--- src/rtl/sync_memory.sv ---
// Parametrised single-port synchronous memory with registered out/valid and a
// sequential clear engine that zeroes (or presets) the array after reset or on request.
module sync_memory #(
   parameter int unsigned      WIDTH       = 8,
   parameter int unsigned      ADDR_WIDTH  = 8,
   parameter int unsigned      READ_MODE   = 0,
   parameter logic [WIDTH-1:0] CLEAR_VALUE = '0
) (
   input  logic                  clk,
   input  logic                  reset_n,
   input  logic                  clear,
   input  logic [ADDR_WIDTH-1:0] address,
   input  logic [WIDTH-1:0]      in,
   input  logic                  write,
   input  logic                  enable,
   output logic                  ready,
   output logic [WIDTH-1:0]      out,
   output logic                  valid
);

   localparam int unsigned DEPTH = 2**ADDR_WIDTH;

   localparam logic [0:0] ST_CLEAR = 1'b0;
   localparam logic [0:0] ST_IDLE  = 1'b1;

   logic [0:0]            state;
   logic [ADDR_WIDTH-1:0] clr_cnt;
   logic                  clr_last;
   logic                  accept;

   logic [WIDTH-1:0]      mem [DEPTH];
   logic                  mem_we;
   logic [ADDR_WIDTH-1:0] mem_waddr;
   logic [WIDTH-1:0]      mem_wdata;
   logic [WIDTH-1:0]      rd_word;

   assign ready    = (state == ST_IDLE);
   assign accept   = enable & ready;
   assign clr_last = &clr_cnt;
   assign rd_word  = mem[address];

   // The clear engine owns the single write port whenever it is running.
   always_comb begin
      mem_we    = 1'b0;
      mem_waddr = address;
      mem_wdata = in;
      if (state == ST_CLEAR) begin
         mem_we    = 1'b1;
         mem_waddr = clr_cnt;
         mem_wdata = CLEAR_VALUE;
      end else if (accept && write) begin
         mem_we = 1'b1;
      end
   end

   always_ff @(posedge clk) begin
      if (mem_we) begin
         mem[mem_waddr] <= mem_wdata;
      end
   end

   always_ff @(posedge clk or negedge reset_n) begin
      if (!reset_n) begin
         state   <= ST_CLEAR;
         clr_cnt <= '0;
      end else if (state == ST_CLEAR) begin
         // Terminal count leaves CLEAR; clear requests here are ignored.
         if (clr_last) begin
            state   <= ST_IDLE;
            clr_cnt <= '0;
         end else begin
            clr_cnt <= clr_cnt + ADDR_WIDTH'(1);
         end
      end else if (clear) begin
         state   <= ST_CLEAR;
         clr_cnt <= '0;
      end
   end

   always_ff @(posedge clk or negedge reset_n) begin
      if (!reset_n) begin
         out   <= '0;
         valid <= 1'b0;
      end else begin
         valid <= accept;
         if (accept) begin
            out <= (write && (READ_MODE == 0)) ? in : rd_word;
         end
      end
   end

endmodule

--- config.mk ---
export PLATFORM = ihp-sg13g2
export DESIGN_NAME = sync_memory
export DESIGN_NICKNAME = d
export VERILOG_FILES = /design/src/rtl/sync_memory.sv
export SDC_FILE = /design/constraint.sdc
export NUM_CORES = 2
export LEC_CHECK = 0
export BUFFER_PORTS_ARGS = -buffer_cell sg13g2_buf_2
export CORE_MARGIN = 24
export CORE_UTILIZATION = 67
export DETAILED_ROUTE_END_ITERATION = 6
export PLACE_DENSITY = 0.87
export RECOVER_POWER = 100
export SETUP_SLACK_MARGIN = 0.5
export SYNTH_ARGS = -nofsm -noshare
export SYNTH_HDL_FRONTEND = slang
export SYNTH_SLANG_ARGS = --single-unit
--- constraint.sdc ---
create_clock -name clk -period 4.7 [get_ports clk]
set_input_delay 1.175 -clock clk [delete_from_list [all_inputs] [get_ports clk]]
set_output_delay 1.175 -clock clk [all_outputs]
set_load 0.005 [all_outputs]
==> PnR_summary.wiki <==
{| class="wikitable"
! Metric !! Value
|-
| Status || finished, violations left
|-
| Failing checks || fanout limit
|-
| Number of cells on the worst reg-to-reg path || 9
|-
| Share of the synthesized area in compound gates (AO/OA/AOI/OAI) || 2.67%
|-
| Total via count in the routed design || 63300
|-
| Cell area after technology mapping || 183000 um^2
|-
| WP data arrival || 4.49 ns
|-
| Final design utilization || 75.9%
|-
| Maximum number of pins on one net before global-route repair || 17
|-
| Sum of routed wire length over all layers || 402000 um
|-
| Library cell appearing most often on the critical path || buf_1
|-
| Filler cell count in the final layout || 9311
|-
| Placement Rows || 137
|-
| Data required time at the worst endpoint || 5.01 ns
|-
| CTS tree || built
|-
| Fraction of post-synthesis cell area in the top cell type by area || 55.2%
|-
| Seq/Total Area, Yosys || 55.2%
|-
| Final design instance area without fill || 205000 um^2
|-
| Hold-fix buffer count after cts || 0
|-
| Layout overhead on the synthesized area || 12.1%
|-
| Xor and xnor fraction of the mapped netlist area || 0.0554%
|-
| Hold depth || 2
|-
| Post-detailed-route count of antenna-violating nets || 0
|-
| Total Routing Usage GR || 15.3%
|-
| RSZ-0062 raised after global routing || false
|-
| Number of CTS-inserted buffers || 340
|-
| Number of placed instances, taps included || 8805
|-
| Yosys cell types || 42
|-
| Die area || 326000 um^2
|-
| Number of max-slew violations in the final report || 0
|-
| Combinational family with the most area after synthesis || multiplexers
|-
| Worst ir drop on vdd || 4.68 mV
|-
| Final-report setup violation count || 0
|-
| Critical path, cell by cell || buf_1, buf_1, inv_1, buf_1, buf_1, buf_1, a21oi_1, mux2_1, nand3_1, nand4_1, a221oi_1, nand2b_1
|-
| Per-instance average area after synthesis || 27.0 um^2
|-
| Drt via density || 6.91
|-
| Register bit total from synthesis || 2066
|-
| Slew headroom || 60.4%
|-
| Final total power || 43.0 mW
|-
| Share of post-route cells with drive strength above 1 || 4.62%
|-
| Maximum cell stage delay along the critical path || 0.43 ns
|-
| Syn Inst Count || 6793
|-
| Period minus WS final || 4.18 ns
|-
| Number of DRC violations after detailed routing || 0
|-
| FF-to-FF setup slack || 1.55 ns
|-
| Port Buffer Count || 30
|-
| Worst path bufs/invs || 6
|-
| Worst slack, placed || 0.535 ns
|-
| Tightest Pin Transition || 0.992 ns
|-
| TNS Setup || 0 ns
|-
| Grt total ovfl || 0
|-
| Max cap viols || 0
|-
| Number of setup buffers added after CTS || 0
|-
| Worst Setup Path Type || in2reg
|-
| Critical path peak fanout || 7
|-
| Crit path max-delay cell type || inv_1
|-
| Clock latency at the later pin of the worst-skew pair || 0.46 ns
|-
| Net total in the final layout || 9168
|-
| Avg WL per Cell || 43.9 um
|-
| Width of the die || 571 um
|-
| Number of tap cells added at floorplan || 0
|-
| Crit path setup slack, layout || 0.523 ns
|-
| Kind of launch point of the worst setup path || primary input
|-
| Hold Fails Final Rpt || 0
|-
| Cell at the root of the clock tree || buf_16
|-
| DP Area || 190000 um^2
|-
| Clock Skews || 0.0216 ns
|-
| Non-filler instance count after layout || 9156
|-
| Reg-to-reg startpoint || ready$_DFF_PN0_
|-
| Most common library cell in the layout ignoring fill and taps || dfrbpq_1
|-
| Via count of the first global-routing pass || 64900
|-
| Area share of and/or/nand/nor cells after synthesis || 4.33%
|-
| Capture endpoint of the worst hold path || mem[243][5]$_DFFE_PP_
|-
| Power Density || 209 nW/um^2
|-
| Critical Path Sink Type || flip-flop
|-
| Die Y || 571 um
|-
| Top_reg_cell synth || dfrbpq_1
|-
| Post-CTS sizing || 0
|-
| Number of top-level pins || 31
|-
| Total number of H-tree levels || 6
|-
| Starting density of the core || 67.7%
|-
| Multiplexer share of the synthesized area || 30.1%
|-
| Largest cells by area after synthesis || dfrbpq_1 55%, mux2_1 20%, mux4_1 10%, buf_8 4.3%, o21ai_1 1.3%
|-
| Yosys Warn Count || 1
|-
| First-pass iteration count of the detailed router || 5
|-
| Critical R2R Capture || mem[203][2]$_DFFE_PP_
|-
| Family with the most delay on the worst path || buffers and inverters
|-
| Placed wire-length estimate || 290000 um
|-
| Leading area contributor after synthesis || dfrbpq_1
|-
| Leakage power summed over all cells || 5660 nW
|-
| Worst Hold Launch || mem[243][5]$_DFFE_PP_
|-
| Total number of clock tree sinks || 2066
|-
| GPL Wtd Cong || 0.543
|-
| Number of max-fanout violations in the final report || 1
|-
| Final worst hold slack || 0.284 ns
|-
| Highest achievable clock rate || 239 MHz
|-
| Commonest cells after routing, fill and taps aside || 2066 x dfrbpq_1, 2048 x tiehi, 2017 x mux2_1
|-
| Class of the tightest hold or removal check || reg2reg
|-
| Crit share post-route || 88.9%
|-
| Number of DRC violations after detailed-routing iteration 0 || 4598
|-
| Core Region || 271000 um^2
|-
| Number of antenna violations at the first check in global routing || 2
|-
| Clk slew on worst S/H paths || 0.02 ns
|-
| Clock Path Buffers || 4
|-
| Wire length of the first global-routing pass || 570000 um
|}
## cell type report
| class | instances | area, um^2 | share of cell area, % |
|---|---|---|---|
| multi-input cells | 3873 | 67300 | 32.8 |
| inverters | 20 | 116 | 0.0565 |
| clock buffers | 350 | 15900 | 7.73 |
| repair buffers | 798 | 6010 | 2.92 |
| flip-flops and latches | 2066 | 101000 | 49.3 |
| diodes | 1 | 5.44 | 0.00265 |
| tie cells | 2048 | 14900 | 7.24 |
## state kept, by name, summed over array words and instances, names as in the netlist
register,count
ready,1
clr_cnt,8
mem,2048
valid,1
out,8
## cell usage after synthesis (12+ instances only)
cell and instances:
a22oi_1 79, nand3_1 38, nor4_1 14, nand4_1 20, dfrbpq_1 2066, buf_16 28
mux2_1 2017, buf_8 331, and2_1 32, buf_4 163, mux4_1 486, o21ai_1 265
inv_1 17, nor2b_1 32, or2_1 26, a21o_1 13, buf_2 109, nor2_1 115
nor2_2 192, nand3b_1 12, a221oi_1 59, buf_1 202, nor3_1 33, a21oi_1 60
nand2b_1 109, nand2_1 239
## tightest hold or removal path: stages, from the launching register on
cell,delay [ns]
dfrbpq_1,0.17
nand2_1,0.04
o21ai_1,0.04
## per-layer routing
layer   wire length, um  part of all wire, %  track usage, %  up-vias
Metal4            32600                  8.1            2.45      116
Metal1                -                    -               -    29400
Metal3           173000                   43            24.1     2913
Metal5             1540                 0.38          0.0987        -
Metal2           194000                   48            36.0    30900
## kinds of logic after synthesis
family / after synthesis
buf+inv: 853
xor+xnor: 7
flops: 2066
other cells: 1
mux: 2503
simple gates: 882
compound gates: 481
## report_power, final
| group | switching, mW | internal, mW |
|---|---|---|
| clock network | 5.49 | 10.8 |
| logic | 1.54 | 0.975 |
| registers | 0.0966 | 24.0 |
| total | 7.12 | 35.9 |
## worst max path at each step
stage,cells after the start,start,endpoint
final,12,address[1],out[5]$_DFFE_PN0P_
after global routing,12,address[1],out[5]$_DFFE_PN0P_
after CTS,12,address[1],out[5]$_DFFE_PN0P_
after detailed placement,12,address[1],out[5]$_DFFE_PN0P_
after global placement,12,address[1],out[5]$_DFFE_PN0P_
after floorplan,10,address[2],out[5]$_DFFE_PN0P_
No activity file was read; power rests on OpenSTA's default activity.
